## config.mk

```make
export PLATFORM = ihp-sg13g2
export DESIGN_NAME = text_console_writer
export DESIGN_NICKNAME = d
export VERILOG_FILES = /design/src/rtl/text_console_pkg.sv /design/src/rtl/text_console_writer.sv
export SDC_FILE = /design/constraint.sdc
export NUM_CORES = 1
export LEC_CHECK = 0
export BUFFER_PORTS_ARGS = -buffer_cell sg13g2_buf_2
export CAP_MARGIN = 20
export CELL_PAD_IN_SITES_DETAIL_PLACEMENT = 1
export CELL_PAD_IN_SITES_GLOBAL_PLACEMENT = 2
export CORE_AREA = 22 22 174 177
export DETAILED_ROUTE_END_ITERATION = 8
export DIE_AREA = 0 0 196 199
export PLACE_DENSITY_LB_ADDON = 0.1
export SYNTH_ARGS = -nofsm -noshare
export SYNTH_HDL_FRONTEND = slang
export SYNTH_SLANG_ARGS = --single-unit
```

## constraint.sdc

```tcl
create_clock -name clk -period 3.75 [get_ports clk]
set_input_delay 0.375 -clock clk [delete_from_list [all_inputs] [get_ports clk]]
set_output_delay 0.375 -clock clk [all_outputs]
set_load 0.005 [all_outputs]
```

## src/rtl/text_console_pkg.sv

```systemverilog
// Shared constants and state encoding for the text console writer.
package text_console_pkg;

  localparam int COLS = 80;
  localparam int ROWS = 25;

  localparam logic [7:0] BLANK = 8'h20;

  // Control codes recognised by the writer
  localparam logic [7:0] CH_BS = 8'h08;
  localparam logic [7:0] CH_LF = 8'h0A;
  localparam logic [7:0] CH_FF = 8'h0C;
  localparam logic [7:0] CH_CR = 8'h0D;

  // Pre-sized cursor and address constants so comparisons stay width-exact
  localparam logic [6:0]  LAST_COL      = 7'(COLS - 1);
  localparam logic [4:0]  LAST_ROW      = 5'(ROWS - 1);
  localparam logic [10:0] ROW_STRIDE    = 11'(COLS);
  localparam logic [10:0] NUM_CELLS     = 11'(COLS * ROWS);
  localparam logic [10:0] LAST_ROW_BASE = 11'((ROWS - 1) * COLS);

  typedef enum logic [2:0] {
    ST_CLEAR     = 3'd0,
    ST_IDLE      = 3'd1,
    ST_SCR_GAP   = 3'd2,
    ST_SCR_RD    = 3'd3,
    ST_SCR_WR    = 3'd4,
    ST_SCR_BLANK = 3'd5
  } state_t;

endpackage

```

## src/rtl/text_console_writer.sv

```systemverilog
// Byte-stream to character-RAM writer: cursor tracking, wrap, control codes,
// scroll-up by copying rows through port B, and clear-screen.
module text_console_writer
  import text_console_pkg::*;
(
  input  logic        clk,
  input  logic        rst_n,
  input  logic        ch_valid,
  input  logic [7:0]  ch_data,
  output logic        ch_ready,
  output logic [10:0] ram_addr,
  output logic [7:0]  ram_wdata,
  output logic        ram_we,
  input  logic [7:0]  ram_rdata,
  output logic [6:0]  cursor_col,
  output logic [4:0]  cursor_row,
  output logic        busy
);

  state_t      state_reg, state_next;
  logic [6:0]  col_reg, col_next;
  logic [4:0]  row_reg, row_next;
  // Linear cell index of the cursor, kept in step with col/row so that no
  // multiply is needed to form a write address.
  logic [10:0] cell_reg, cell_next;
  // Sweep index: clear address, scroll destination, or blank-row address.
  logic [10:0] scan_reg, scan_next;
  logic [10:0] addr_reg, addr_next;
  logic        we_reg, we_next;
  logic [7:0]  wdata_reg, wdata_next;
  logic        accept;
  logic        wraps_at_bottom;

  assign accept = ch_valid && (state_reg == ST_IDLE);

  // A byte that moves the cursor past the last row triggers a scroll
  assign wraps_at_bottom = (row_reg == LAST_ROW) &&
                           ((ch_data == CH_LF) ||
                            ((ch_data >= BLANK) && (col_reg == LAST_COL)));

  // State register
  always_ff @(posedge clk or negedge rst_n) begin
    if (!rst_n) begin
      state_reg <= ST_CLEAR;
    end else begin
      state_reg <= state_next;
    end
  end

  // Next-state logic
  always_comb begin
    state_next = state_reg;
    case (state_reg)
      ST_CLEAR: begin
        if (scan_reg == NUM_CELLS) state_next = ST_IDLE;
      end
      ST_IDLE: begin
        if (accept) begin
          if (ch_data == CH_FF) state_next = ST_CLEAR;
          else if (wraps_at_bottom) state_next = ST_SCR_GAP;
        end
      end
      ST_SCR_GAP: state_next = ST_SCR_RD;
      ST_SCR_RD:  state_next = ST_SCR_WR;
      ST_SCR_WR: begin
        if (scan_reg == LAST_ROW_BASE - 11'd1) state_next = ST_SCR_BLANK;
        else state_next = ST_SCR_RD;
      end
      ST_SCR_BLANK: begin
        if (scan_reg == NUM_CELLS) state_next = ST_IDLE;
      end
      default: state_next = ST_CLEAR;
    endcase
  end

  // Next values for cursor, sweep index and the registered port-B signals
  always_comb begin
    col_next   = col_reg;
    row_next   = row_reg;
    cell_next  = cell_reg;
    scan_next  = scan_reg;
    addr_next  = addr_reg;
    we_next    = 1'b0;
    wdata_next = wdata_reg;
    case (state_reg)
      ST_CLEAR: begin
        if (scan_reg != NUM_CELLS) begin
          addr_next  = scan_reg;
          we_next    = 1'b1;
          wdata_next = BLANK;
          scan_next  = scan_reg + 11'd1;
        end
      end
      ST_IDLE: begin
        if (accept) begin
          if (ch_data >= BLANK) begin
            addr_next  = cell_reg;
            we_next    = 1'b1;
            wdata_next = ch_data;
            if (col_reg == LAST_COL) begin
              col_next = 7'd0;
              if (row_reg == LAST_ROW) begin
                cell_next = LAST_ROW_BASE;
              end else begin
                row_next  = row_reg + 5'd1;
                cell_next = cell_reg + 11'd1;
              end
            end else begin
              col_next  = col_reg + 7'd1;
              cell_next = cell_reg + 11'd1;
            end
          end else begin
            case (ch_data)
              CH_CR: begin
                col_next  = 7'd0;
                cell_next = cell_reg - {4'd0, col_reg};
              end
              CH_LF: begin
                col_next = 7'd0;
                if (row_reg == LAST_ROW) begin
                  cell_next = LAST_ROW_BASE;
                end else begin
                  row_next  = row_reg + 5'd1;
                  cell_next = cell_reg - {4'd0, col_reg} + ROW_STRIDE;
                end
              end
              CH_BS: begin
                if (col_reg != 7'd0) begin
                  col_next   = col_reg - 7'd1;
                  cell_next  = cell_reg - 11'd1;
                  addr_next  = cell_reg - 11'd1;
                  we_next    = 1'b1;
                  wdata_next = BLANK;
                end
              end
              CH_FF: begin
                // First clear write is issued now; the sweep resumes at 1
                col_next   = 7'd0;
                row_next   = 5'd0;
                cell_next  = 11'd0;
                addr_next  = 11'd0;
                we_next    = 1'b1;
                wdata_next = BLANK;
                scan_next  = 11'd1;
              end
              default: ;
            endcase
          end
        end
      end
      ST_SCR_GAP: begin
        // Read the source cell of the first copy (destination 0)
        addr_next = ROW_STRIDE;
        scan_next = 11'd0;
      end
      ST_SCR_RD: begin
        addr_next = scan_reg;
        we_next   = 1'b1;
      end
      ST_SCR_WR: begin
        if (scan_reg == LAST_ROW_BASE - 11'd1) begin
          addr_next  = LAST_ROW_BASE;
          we_next    = 1'b1;
          wdata_next = BLANK;
          scan_next  = LAST_ROW_BASE + 11'd1;
        end else begin
          addr_next = scan_reg + 11'd1 + ROW_STRIDE;
          scan_next = scan_reg + 11'd1;
        end
      end
      ST_SCR_BLANK: begin
        if (scan_reg != NUM_CELLS) begin
          addr_next  = scan_reg;
          we_next    = 1'b1;
          wdata_next = BLANK;
          scan_next  = scan_reg + 11'd1;
        end
      end
      default: ;
    endcase
  end

  // Cursor, sweep index and registered port-B outputs
  always_ff @(posedge clk or negedge rst_n) begin
    if (!rst_n) begin
      col_reg   <= 7'd0;
      row_reg   <= 5'd0;
      cell_reg  <= 11'd0;
      scan_reg  <= 11'd0;
      addr_reg  <= 11'd0;
      we_reg    <= 1'b0;
      wdata_reg <= BLANK;
    end else begin
      col_reg   <= col_next;
      row_reg   <= row_next;
      cell_reg  <= cell_next;
      scan_reg  <= scan_next;
      addr_reg  <= addr_next;
      we_reg    <= we_next;
      wdata_reg <= wdata_next;
    end
  end

  assign ch_ready   = (state_reg == ST_IDLE);
  assign busy       = (state_reg != ST_IDLE);
  assign ram_addr   = addr_reg;
  assign ram_we     = we_reg;
  // During the copy write the read data goes straight back out unregistered
  assign ram_wdata  = (state_reg == ST_SCR_WR) ? ram_rdata : wdata_reg;
  assign cursor_col = col_reg;
  assign cursor_row = row_reg;

endmodule

```

# == Yosys cells after proc, flatten, opt, wreduce, memory -nomap -nowiden ==
# Cells that the tools add are included.
# totals
register_bits,57
in_bits,19
output_inout_bits,34
word_cells,112
# op_classes
add_sub_neg,9
n_lt_le_gt_ge,1
n_eq_ne,26
n_mux,47
reduce_logical,21
# ops
cell,count
$mux 11,14
$pmux 11 s4,2
$pmux 11 s5,1
$mux 8,6
$eq 8x4->1 const B,4
$pmux 8 s3,1
$add 11x1->11 const B,2
$add 11x7->11 const B,2
$eq 11x11->1 const B,2
$pmux 11 s2,1
$mux 7,3
$pmux 8 s2,1
$mux 3,5
$mux 5,3
$pmux 3 s5,1
$pmux 7 s2,1
$reduce_and 4->1,3
$ne 11x11->1 const B,1
$sub 11x1->11 const B,1
$sub 11x7->11,1
$ne 2x1->1 const B,5
$pmux 5 s2,1
$reduce_and 5->1,2
$reduce_bool 5->1,2
27 further kinds,39

# == Depth between registers and ports, before layout ==
# Gate-level depths: netlist (run 1).
# depth
word_depth,8
mapped_depth,13
depth_no_buf,9

# == Least setup slack after synthesis (run 1) ==
# No wires, ideal clock.
# synth_timing
path_kind,input port to flip-flop
from,input ch_data[6]
to,register wdata_reg[3]
setup_time_ns,0.122
arrival_time_ns,1.687
required_ns,3.628
path_slack_ns,1.941
stages,12
path_buffers,3
cell_sequence,nor3_2 -> nand3b_1 -> buf_1 -> or3_1 -> buf_1 -> o21ai_1 -> and2_1 -> a21oi_1 -> o21ai_1 -> nor2b_1 -> buf_2 -> mux2_1
# synth_between
elab_chain_len,5
elab_cells_between_ends,10
classes_between,order compare: 1; eq/ne: 4; mux: 4; reduce/logical: 1
# synth_lines
element,line,text
"start, declared",text_console_writer.sv:9,"input logic [7:0] ch_data,"
"parallel branches: the longest is 5 deep, another holds $ge 8x6->1",--,
"end signal, assigned",text_console_writer.sv:200,wdata_reg <= wdata_next;
"end, declared",text_console_writer.sv:30,"logic [7:0] wdata_reg, wdata_next;"
# Several ways; the timed one is not identified. The select of a mux whose other input is x is not followed.
# A chain may end at the register's enable or synchronous reset.

# == Worst setup path in the final report (run 1) ==
# layout_timing
from,register col_reg[0] (netlist: cursor_col[0])
to,register cell_reg[10]
# layout_between
elab_chain_len,5
elab_cells_between_ends,10
classes_between,add/sub: 2; eq/ne: 2; mux: 4; reduce/logical: 2
# layout_lines
element,line,text
"start, declared",text_console_writer.sv:21,"logic [6:0] col_reg, col_next;"
"start signal, assigned",text_console_writer.sv:194,col_reg <= col_next;
$sub 11x7->11,"text_console_writer.sv:116, text_console_writer.sv:124",
$add 11x7->11,text_console_writer.sv:124,"cell_next = cell_reg - {4'd0, col_reg} + ROW_STRIDE;"
$mux 11,text_console_writer.sv:120,if (row_reg == LAST_ROW) begin
$pmux 11 s4,text_console_writer.sv:113,case (ch_data)
$mux 11,text_console_writer.sv:96,if (ch_data >= BLANK) begin
"end signal, assigned",text_console_writer.sv:196,cell_reg <= cell_next;
"end, declared",text_console_writer.sv:25,"logic [10:0] cell_reg, cell_next;"
# Parallel ways exist; a longest one is shown, timed or not.

==> results of run 1 <==
-- power breakdown --
group	switching, mW	internal [mW]	total (mW)
registers	0	0.794	0.794
clock network	0.252	0.643	0.896
logic	0.0249	0.0118	0.0368
-- cells in the mapped netlist (5+ instances only) --
cell and n:
o21ai_1 114, nand2b_1 22, nand4_1 5, xnor2_1 14, nand3b_1 5, buf_2 17
a21oi_1 53, nor3_1 27, mux2_1 25, a221oi_1 28, dfrbpq_1 57, nand2_1 45
nor2_1 64, and3_1 7, and2_1 24, mux4_1 5, buf_1 56, nor4_1 7
a22oi_1 19, nand3_1 17, nor2b_1 23, inv_1 31, or2_1 7, a21o_1 23
-- final timing paths --
| path | from | to | slack (ns) | cells after the start |
|---|---|---|---|---|
| max in group asynchronous | rst_n | wdata_reg[6] | 2.37 | 5 |
| setup / recovery | cursor_col[0] | cell_reg[10] | 1.48 | 10 |
| hold / removal | ram_addr[1] | ram_addr[1] | 0.29 | 2 |
| hold reg to reg | ram_addr[1] | ram_addr[1] | 0.29 | 2 |
| setup reg to reg | cursor_col[0] | cell_reg[10] | 1.48 | 10 |
| min in group asynchronous | rst_n | scan_reg[7] | 0.33 | 1 |
-- worst max-delay path: cells and delay by family (launching register included) --
kind / cells / cell delay, ns
flip-flops: 1 / 0.24
AND/OR/NAND/NOR: 3 / 0.37
buffers and inverters: 2 / 0.45
AO/OA/AOI/OAI: 5 / 1.06
-- logic make-up after synthesis --
logic type	count (synthesis)	synth area share, %
xor gates and xnor gates	18	2.80
DFF	57	29.9
muxes	31	7.12
AOI/OAI and AO/OA	237	25.9
and+or+nand+nor	268	25.5
buffers and inverters	107	8.71
-- cell type report --
type                       count  area [um2]
clock buffer                  17         749
clock inverter                 7        38.1
fill                        1671       12500
inverter                      31         169
multi-input combinational    554        5730
sequential                    57        2790
timing repair buffer         121         974
-- per-layer routing --
metal	vias up	GRT usage [%]	part of all wire, %
Metal4	2	0.116	2.0
Metal2	2530	19.9	50
Metal3	92	14.3	48
Metal1	2713	-	-
Metal5	-	0	0.062
==> flow_metrics.py, run 1 <==
metrics = {
    "outcome": {
        "status": "finished with violations",
        "violations": "fanout limit",
    },
    "worst_setup_path": {
        "cp_max_fo": 8,
        "crit_slowest_cell": "a221oi_1",
        "required_ns": 3.90,
        "end_kind": "flop",
        "worstPathArrival_ns": 2.42,
        "worstSetupPathType": "flop to flop",
        "cp_slowest_stage_delay_ns": 0.50,
        "crit_chain": "buf_1 > or4_1 > nor4_1 > a221oi_1 > buf_1 > nand2_1 > a21o_1 > a221oi_1 > a21o_1 > a22oi_1",
        "startpoint_type": "flop",
    },
    "yosys": {
        "synth.area.top_cells": "dfrbpq_1 30%, o21ai_1 11%, a21oi_1 5.2%, nor2_1 5.0%, mux2_1 4.9%",
        "ys_ff_latch": 57,
        "yosysSeqAreaShare_pct": 29.9,
        "ys_types": 36,
        "yosysWarningCount": 1,
        "synth_nets": 737,
        "ys.flop_type": "dfrbpq_1",
        "synth_top_cell_area_share_pct": 29.9,
        "synth_cells": 718,
        "syn_area_per_cell_um2": 13.0,
        "yosys.area.top_type": "dfrbpq_1",
        "synth_area_um2": 9330,
    },
    "detailed_routing": {
        "dr.pass1.iters": 7,
        "dr_wl_metal3_um": 11600,
        "drc": 0,
        "wl_um": 24300,
        "final_antenna_net_count": 0,
        "wl_metal4_um": 492,
        "avgViaCountPerCell": 6.78,
        "dr_total_vias": 5337,
        "wl_metal2_um": 12200,
        "wl_per_cell_um": 30.9,
        "drtIter0Drc": 254,
    },
    "finish": {
        "final_cell_mix": "114 x o21ai_1, 68 x buf_1, 64 x nor2_1",
        "final_layout_size_suffix_gt1_share_pct": 9.91,
        "postLayoutCellArea_um2": 10500,
        "nNetsFinal": 801,
        "area_growth_pct": 12.0,
        "final_common_cell": "o21ai_1",
        "stdcell_count": 787,
        "n_antenna_cell": 0,
        "fin_util_pct": 45.6,
    },
    "sta": {
        "relSlewSlack_pct": 78.0,
        "finalSetupTns_ns": 0,
        "holdWs_ns": 0.288,
        "fin_ws_ns": 1.48,
        "setup_viol": 0,
        "drv_fanout": 1,
        "rsz0062_at_grt": "false",
        "clock.fmax_mhz": 441,
        "min_period_over_period_pct": 60.4,
        "skew_ns": 0.0166,
        "fin_crit_ns": 2.27,
        "tightest_slew_ns": 0.551,
        "maxSlewViolCount": 0,
        "finalHoldViolCount": 0,
    },
    "placed_design": {
        "io_buffers": 52,
        "place_inst": 763,
        "dp_slack_ns": 1.39,
        "place_area_um2": 9660,
        "dp_hpwl_um": 19400,
        "place_congestion": 0.566,
    },
    "clocking": {
        "clock_path_buffers": 2,
        "cts_max_level": 4,
        "cts_made_buffers": 17,
        "clock-sinks": 57,
        "cts_setup_buffers": 0,
        "cts_resized": 0,
        "clk_latency_ns": 0.30,
        "cts.clk_slew.worst_paths_ns": 0.03,
        "clock-root-buffer": "buf_8",
        "cts_hold_buf": 0,
        "cts_tree": "built",
    },
    "floorplan": {
        "io_pins": 53,
        "die_area_um2": 39000,
        "initial_core_util_pct": 40.7,
        "std_cell_rows": 40,
        "fp.coreArea_um2": 22900,
        "die_w_um": 196,
        "die_h_um": 199,
        "taps": 0,
    },
    "grt": {
        "track_usage_pct": 8.41,
        "antenna_found_initial": 0,
        "grt_max_degree": 17,
        "grt_pass1_wl_um": 38100,
        "overflow": 0,
        "grt_pass1_vias": 5590,
    },
    "min_path": {
        "hold_path_class": "flop to flop",
    },
    "power_and_ir_drop": {
        "p_per_area_nw_per_um2": 165,
        "leakagePower_nw": 757,
        "peakVddDrop_mv": 8.55,
        "power.total_mw": 1.73,
    },
    "job": {
        "drv_cap": 0,
    },
}
No activity file was read; power rests on OpenSTA's default activity.
==> inputs of run 2 (changes only) <==
Settings changed: CORE_AREA 22 22 174 177 to 22 22 180 183, DIE_AREA 0 0 196 199 to 0 0 202 205.
Clock period 3.75 ns to 2.18 ns, I/O delays scaled along.
==> flow_metrics.py, run 2 (same netlist as run 1, synthesis figures left out) <==
metrics = {
    "clocking": {
        "clk_latency_ns": 0.30,
        "clock_path_buffers": 2,
        "cts_made_buffers": 17,
        "cts_hold_buf": 0,
        "cts.clk_slew.worst_paths_ns": 0.03,
        "clock-sinks": 57,
        "cts_tree": "built",
        "clock-root-buffer": "buf_8",
        "cts_max_level": 4,
    },
    "finish": {
        "n_antenna_cell": 0,
        "area_growth_pct": 14.7,
        "final_layout_size_suffix_gt1_share_pct": 10.1,
        "final_cell_mix": "114 x o21ai_1, 97 x buf_1, 64 x nor2_1",
        "stdcell_count": 821,
        "final_common_cell": "o21ai_1",
        "nNetsFinal": 835,
    },
    "worst_setup_path": {
        "cp_max_fo": 8,
        "r2r_end": "scan_reg[9]",
        "cp_num_cells": 11,
        "crit_chain": "nand4_1 > or4_1 > nor4_2 > or2_1 > inv_1 > o21ai_1 > buf_2 > buf_1 > buf_1 > nor2b_1 > mux2_1",
        "path_buf_inv": 4,
        "required_ns": 2.36,
        "cpLargestDelayFamily": "simple AND/OR/NAND/NOR gates",
        "startpoint_type": "flop",
        "cp-endpoint": "scan_reg[9]",
        "crit_slowest_cell": "dfrbpq_1",
        "cp_slowest_stage_delay_ns": 0.26,
        "r2r_start": "scan_reg[9]",
        "timing.critical_path.mode_cell": "buf_1",
        "cp-startpoint": "scan_reg[9]",
        "worstSetupPathType": "flop to flop",
        "worstPathArrival_ns": 2.17,
        "reg2reg_depth": 11,
        "reg2reg_slack_ns": 0.19,
        "end_kind": "flop",
    },
    "power_and_ir_drop": {
        "p_per_area_nw_per_um2": 279,
        "p_sw_share_pct": 16.5,
        "power_frac_seq_pct": 45.7,
        "p_switching_uw": 492,
        "leakagePower_nw": 867,
        "combPwrFrac_pct": 2.2,
        "peakVddDrop_mv": 6.26,
        "clockPowerShare_pct": 52.0,
        "internal_power_mw": 2.49,
    },
    "placed_design": {
        "place_congestion": 0.557,
        "place_inst": 790,
        "dp_hpwl_um": 20500,
        "io_buffers": 52,
    },
    "sta": {
        "tightest_slew_ns": 0.397,
        "drv_fanout": 1,
        "setup_viol": 0,
        "rsz0062_at_grt": "false",
        "skew_ns": 0.00959,
        "min_period_over_period_pct": 91.2,
        "relSlewSlack_pct": 84.2,
        "clock.fmax_mhz": 503,
        "fin_crit_ns": 1.99,
        "maxSlewViolCount": 0,
        "finalSetupTns_ns": 0,
        "finalHoldViolCount": 0,
    },
    "min_path": {
        "hold_path_class": "primary input to asynchronous set/reset pin",
    },
    "floorplan": {
        "fp.coreArea_um2": 25100,
        "die_w_um": 202,
        "initial_core_util_pct": 37.2,
        "die_h_um": 205,
        "std_cell_rows": 42,
        "die_area_um2": 41400,
        "taps": 0,
        "io_pins": 53,
    },
    "detailed_routing": {
        "dr.pass1.iters": 4,
        "wl_per_cell_um": 31.3,
        "drc": 0,
        "final_antenna_net_count": 0,
        "wl_um": 25700,
        "dr_total_vias": 5534,
        "drtIter0Drc": 280,
        "avgViaCountPerCell": 6.74,
    },
    "grt": {
        "track_usage_pct": 8.36,
        "grt_pass1_wl_um": 40100,
        "grt_pass1_vias": 5821,
        "grt_max_degree": 17,
        "overflow": 0,
        "antenna_found_initial": 0,
    },
    "outcome": {
        "status": "finished with violations",
        "violations": "fanout limit",
    },
    "job": {
        "drv_cap": 0,
    },
}
run 2: cell count changes in the layout (fill, tap and decap cells not counted):
cell and delta:
buf_2 +5, buf_1 +29
run 2: stage by stage:
stage	total power, mW	setup WS, ns	instance area, um2	util [%]	hold WS, ns
final	2.99	0.191	10700	42.7	0.168
after global routing	3.07	0.00774	10700	42.7	0.164
after CTS	3.02	0.0886	10700	42.5	0.154
after detailed placement	1.44	0.123	9860	39.3	0.288
after global placement	1.44	0.231	9860	39.3	0.278
after floorplan	1.40	0.507	9330	-	0.270
run 2: power by group through the flow:
stage / clock network (mW) / logic, mW / registers (mW)
3_5_place_dp: 0 / 0.0670 / 1.38
5_1_grt: 1.63 / 0.0736 / 1.36
4_1_cts: 1.59 / 0.0675 / 1.37
3_3_place_gp: 0 / 0.0648 / 1.38
6_report: 1.55 / 0.0669 / 1.37
2_1_floorplan: 0 / 0.0229 / 1.38
run 2: metal layers:
metal | vias up | GRT usage, % | wire, um
Metal5 | - | 0 | 12
Metal4 | 2 | 0.0324 | 478
Metal3 | 91 | 14.0 | 12200
Metal2 | 2642 | 20.0 | 13000
Metal1 | 2799 | - | -
run 2: worst min path at each step:
stage                 from            to  slack (ns)  cells after the start
6_report             rst_n   ram_addr[5]        0.17                      1
5_1_grt         ch_data[5]  wdata_reg[5]        0.16                      3
4_1_cts         ch_data[5]  wdata_reg[5]        0.15                      3
3_5_place_dp   ram_addr[6]   ram_addr[6]        0.29                      2
3_3_place_gp   ram_addr[0]   ram_addr[0]        0.28                      2
2_1_floorplan  ram_addr[1]   ram_addr[1]        0.27                      2
run 2: repair_timing:
action | CTS | global route
setup buffers | 0 | 7
endpoints found under the setup margin | 0 | 4
gates resized for setup | 0 | 0
run 2: area by class of cell:
type | count | area [um2]
clock buffer | 17 | 749
clock inverter | 7 | 38.1
fill | 1870 | 14400
inverter | 31 | 169
multi-input combinational | 554 | 5730
sequential | 57 | 2790
timing repair buffer | 155 | 1230
==> inputs of run 3 (changes only) <==
==> constraint.sdc (replaced) <==
create_clock -name clk -period 2.18 [get_ports clk]
set_input_delay 0.109 -clock clk [delete_from_list [all_inputs] [get_ports clk]]
set_output_delay 0.109 -clock clk [all_outputs]
set_load 0.005 [all_outputs]
==> flow_metrics.py, run 3 (same netlist as run 1, synthesis figures left out) <==
metrics = {
    "detailed_routing": {
        "avgViaCountPerCell": 6.84,
        "dr.pass1.iters": 4,
        "drc": 0,
        "drtIter0Drc": 301,
        "wl_metal4_um": 613,
        "final_antenna_net_count": 0,
        "wl_metal2_um": 12600,
        "wl_um": 25500,
        "dr_total_vias": 5536,
        "dr_wl_metal3_um": 12300,
        "wl_per_cell_um": 31.5,
    },
    "worst_setup_path": {
        "required_ns": 2.34,
        "worstPathArrival_ns": 2.15,
        "timing.critical_path.mode_cell": "a221oi_1",
        "end_kind": "flop",
        "worstSetupPathType": "flop to flop",
        "cp_max_fo": 8,
        "cp_slowest_stage_delay_ns": 0.27,
        "startpoint_type": "flop",
        "crit_chain": "nand2b_2 > a221oi_1 > nor2_1 > a221oi_1 > nor2_1 > a22oi_1 > mux2_1 > a21o_1 > a221oi_1",
        "crit_slowest_cell": "a221oi_1",
    },
    "clocking": {
        "clk_latency_ns": 0.30,
        "cts_setup_buffers": 0,
        "clock-root-buffer": "buf_8",
        "cts_hold_buf": 0,
        "clock_path_buffers": 2,
        "clock-sinks": 57,
        "cts_max_level": 4,
        "cts_resized": 0,
        "cts_tree": "built",
        "cts_made_buffers": 17,
        "cts.clk_slew.worst_paths_ns": 0.03,
    },
    "grt": {
        "track_usage_pct": 8.35,
        "grt_pass1_vias": 5867,
        "overflow": 0,
        "antenna_found_initial": 0,
        "grt_max_degree": 17,
        "grt_pass1_wl_um": 40100,
    },
    "sta": {
        "setup_viol": 0,
        "skew_ns": 0.00376,
        "finalSetupTns_ns": 0,
        "rsz0062_at_grt": "false",
        "min_period_over_period_pct": 91.4,
        "maxSlewViolCount": 0,
        "relSlewSlack_pct": 85.7,
        "clock.fmax_mhz": 502,
        "fin_crit_ns": 1.99,
        "finalHoldViolCount": 0,
        "drv_fanout": 1,
        "holdWs_ns": 0.0486,
        "tightest_slew_ns": 0.359,
    },
    "floorplan": {
        "io_pins": 53,
        "std_cell_rows": 42,
        "die_area_um2": 41400,
        "taps": 0,
        "die_w_um": 202,
        "die_h_um": 205,
        "fp.coreArea_um2": 25100,
        "initial_core_util_pct": 37.2,
    },
    "placed_design": {
        "dp_hpwl_um": 20500,
        "io_buffers": 52,
        "place_congestion": 0.558,
    },
    "outcome": {
        "violations": "fanout limit",
        "status": "finished with violations",
    },
    "job": {
        "drv_cap": 0,
    },
    "finish": {
        "fillers": 1885,
        "final_cell_mix": "114 x o21ai_1, 86 x buf_1, 64 x nor2_1",
        "final_common_cell": "o21ai_1",
        "nNetsFinal": 823,
        "area_growth_pct": 14.1,
        "n_antenna_cell": 0,
        "final_layout_size_suffix_gt1_share_pct": 10.1,
    },
    "power_and_ir_drop": {
        "p_per_area_nw_per_um2": 280,
        "peakVddDrop_mv": 5.34,
        "leakagePower_nw": 874,
    },
    "min_path": {
        "hold_path_class": "primary input to asynchronous set/reset pin",
    },
}
run 3: cell count changes in the layout (fill, tap and decap cells not counted), sizes merged:
cell  delta
buf     -12
run 3: metrics by stage:
step                      worst slack [ns]  std cells  instance area [um2]  power [mW]  utilization (%)
after floorplan                      0.507        718                 9330        1.40                -
after global placement               0.263        785                 9860        1.44             39.3
after detailed placement             0.181        785                 9860        1.45             39.3
after CTS                            0.160        809                10600        3.01             42.5
after global routing               0.00104        809                10600        3.06             42.5
final                                0.187        809                10600        2.98             42.5
run 3: path summary, 6_finish.rpt:
| path | start | end | slack, ns | cells after the start |
|---|---|---|---|---|
| max | cell_reg[0] | cell_reg[8] | 0.19 | 9 |
| min | rst_n | scan_reg[6] | 0.05 | 1 |
| max in group asynchronous | rst_n | cursor_col[0] | 1.56 | 4 |
| min reg2reg | ram_addr[6] | ram_addr[6] | 0.28 | 2 |
| max reg2reg | cell_reg[0] | cell_reg[8] | 0.19 | 9 |
| min in group clk | ch_data[5] | wdata_reg[5] | 0.07 | 3 |
run 3: power breakdown:
part	switching (mW)	internal, mW	total [mW]
clock	0.438	1.11	1.55
combinational	0.0450	0.0230	0.0681
sequential	0	1.37	1.37
run 3: per-layer routing:
metal	track usage, %	up-vias	part of all wire [%]
Metal1	-	2761	-
Metal2	19.8	2680	49
Metal3	14.2	92	48
Metal4	0	3	2.4
Metal5	0	-	0.14
run 3: critical path: cells and delay by family (launching register included):
kind	cells	cell delay, ns
multiplexers	1	0.25
AND/OR/NAND/NOR	3	0.39
AO/OA/AOI/OAI	5	0.98
flip-flops	1	0.24
run 3: area by class of cell:
cell class	count	area [um2]	area share, %
Sequential cell	57	2790	26.2
Multi-Input combinational cell	554	5730	53.8
Clock buffer	17	749	7.04
Clock inverter	7	38.1	0.358
Timing Repair Buffer	143	1170	11.0
Inverter	31	169	1.58
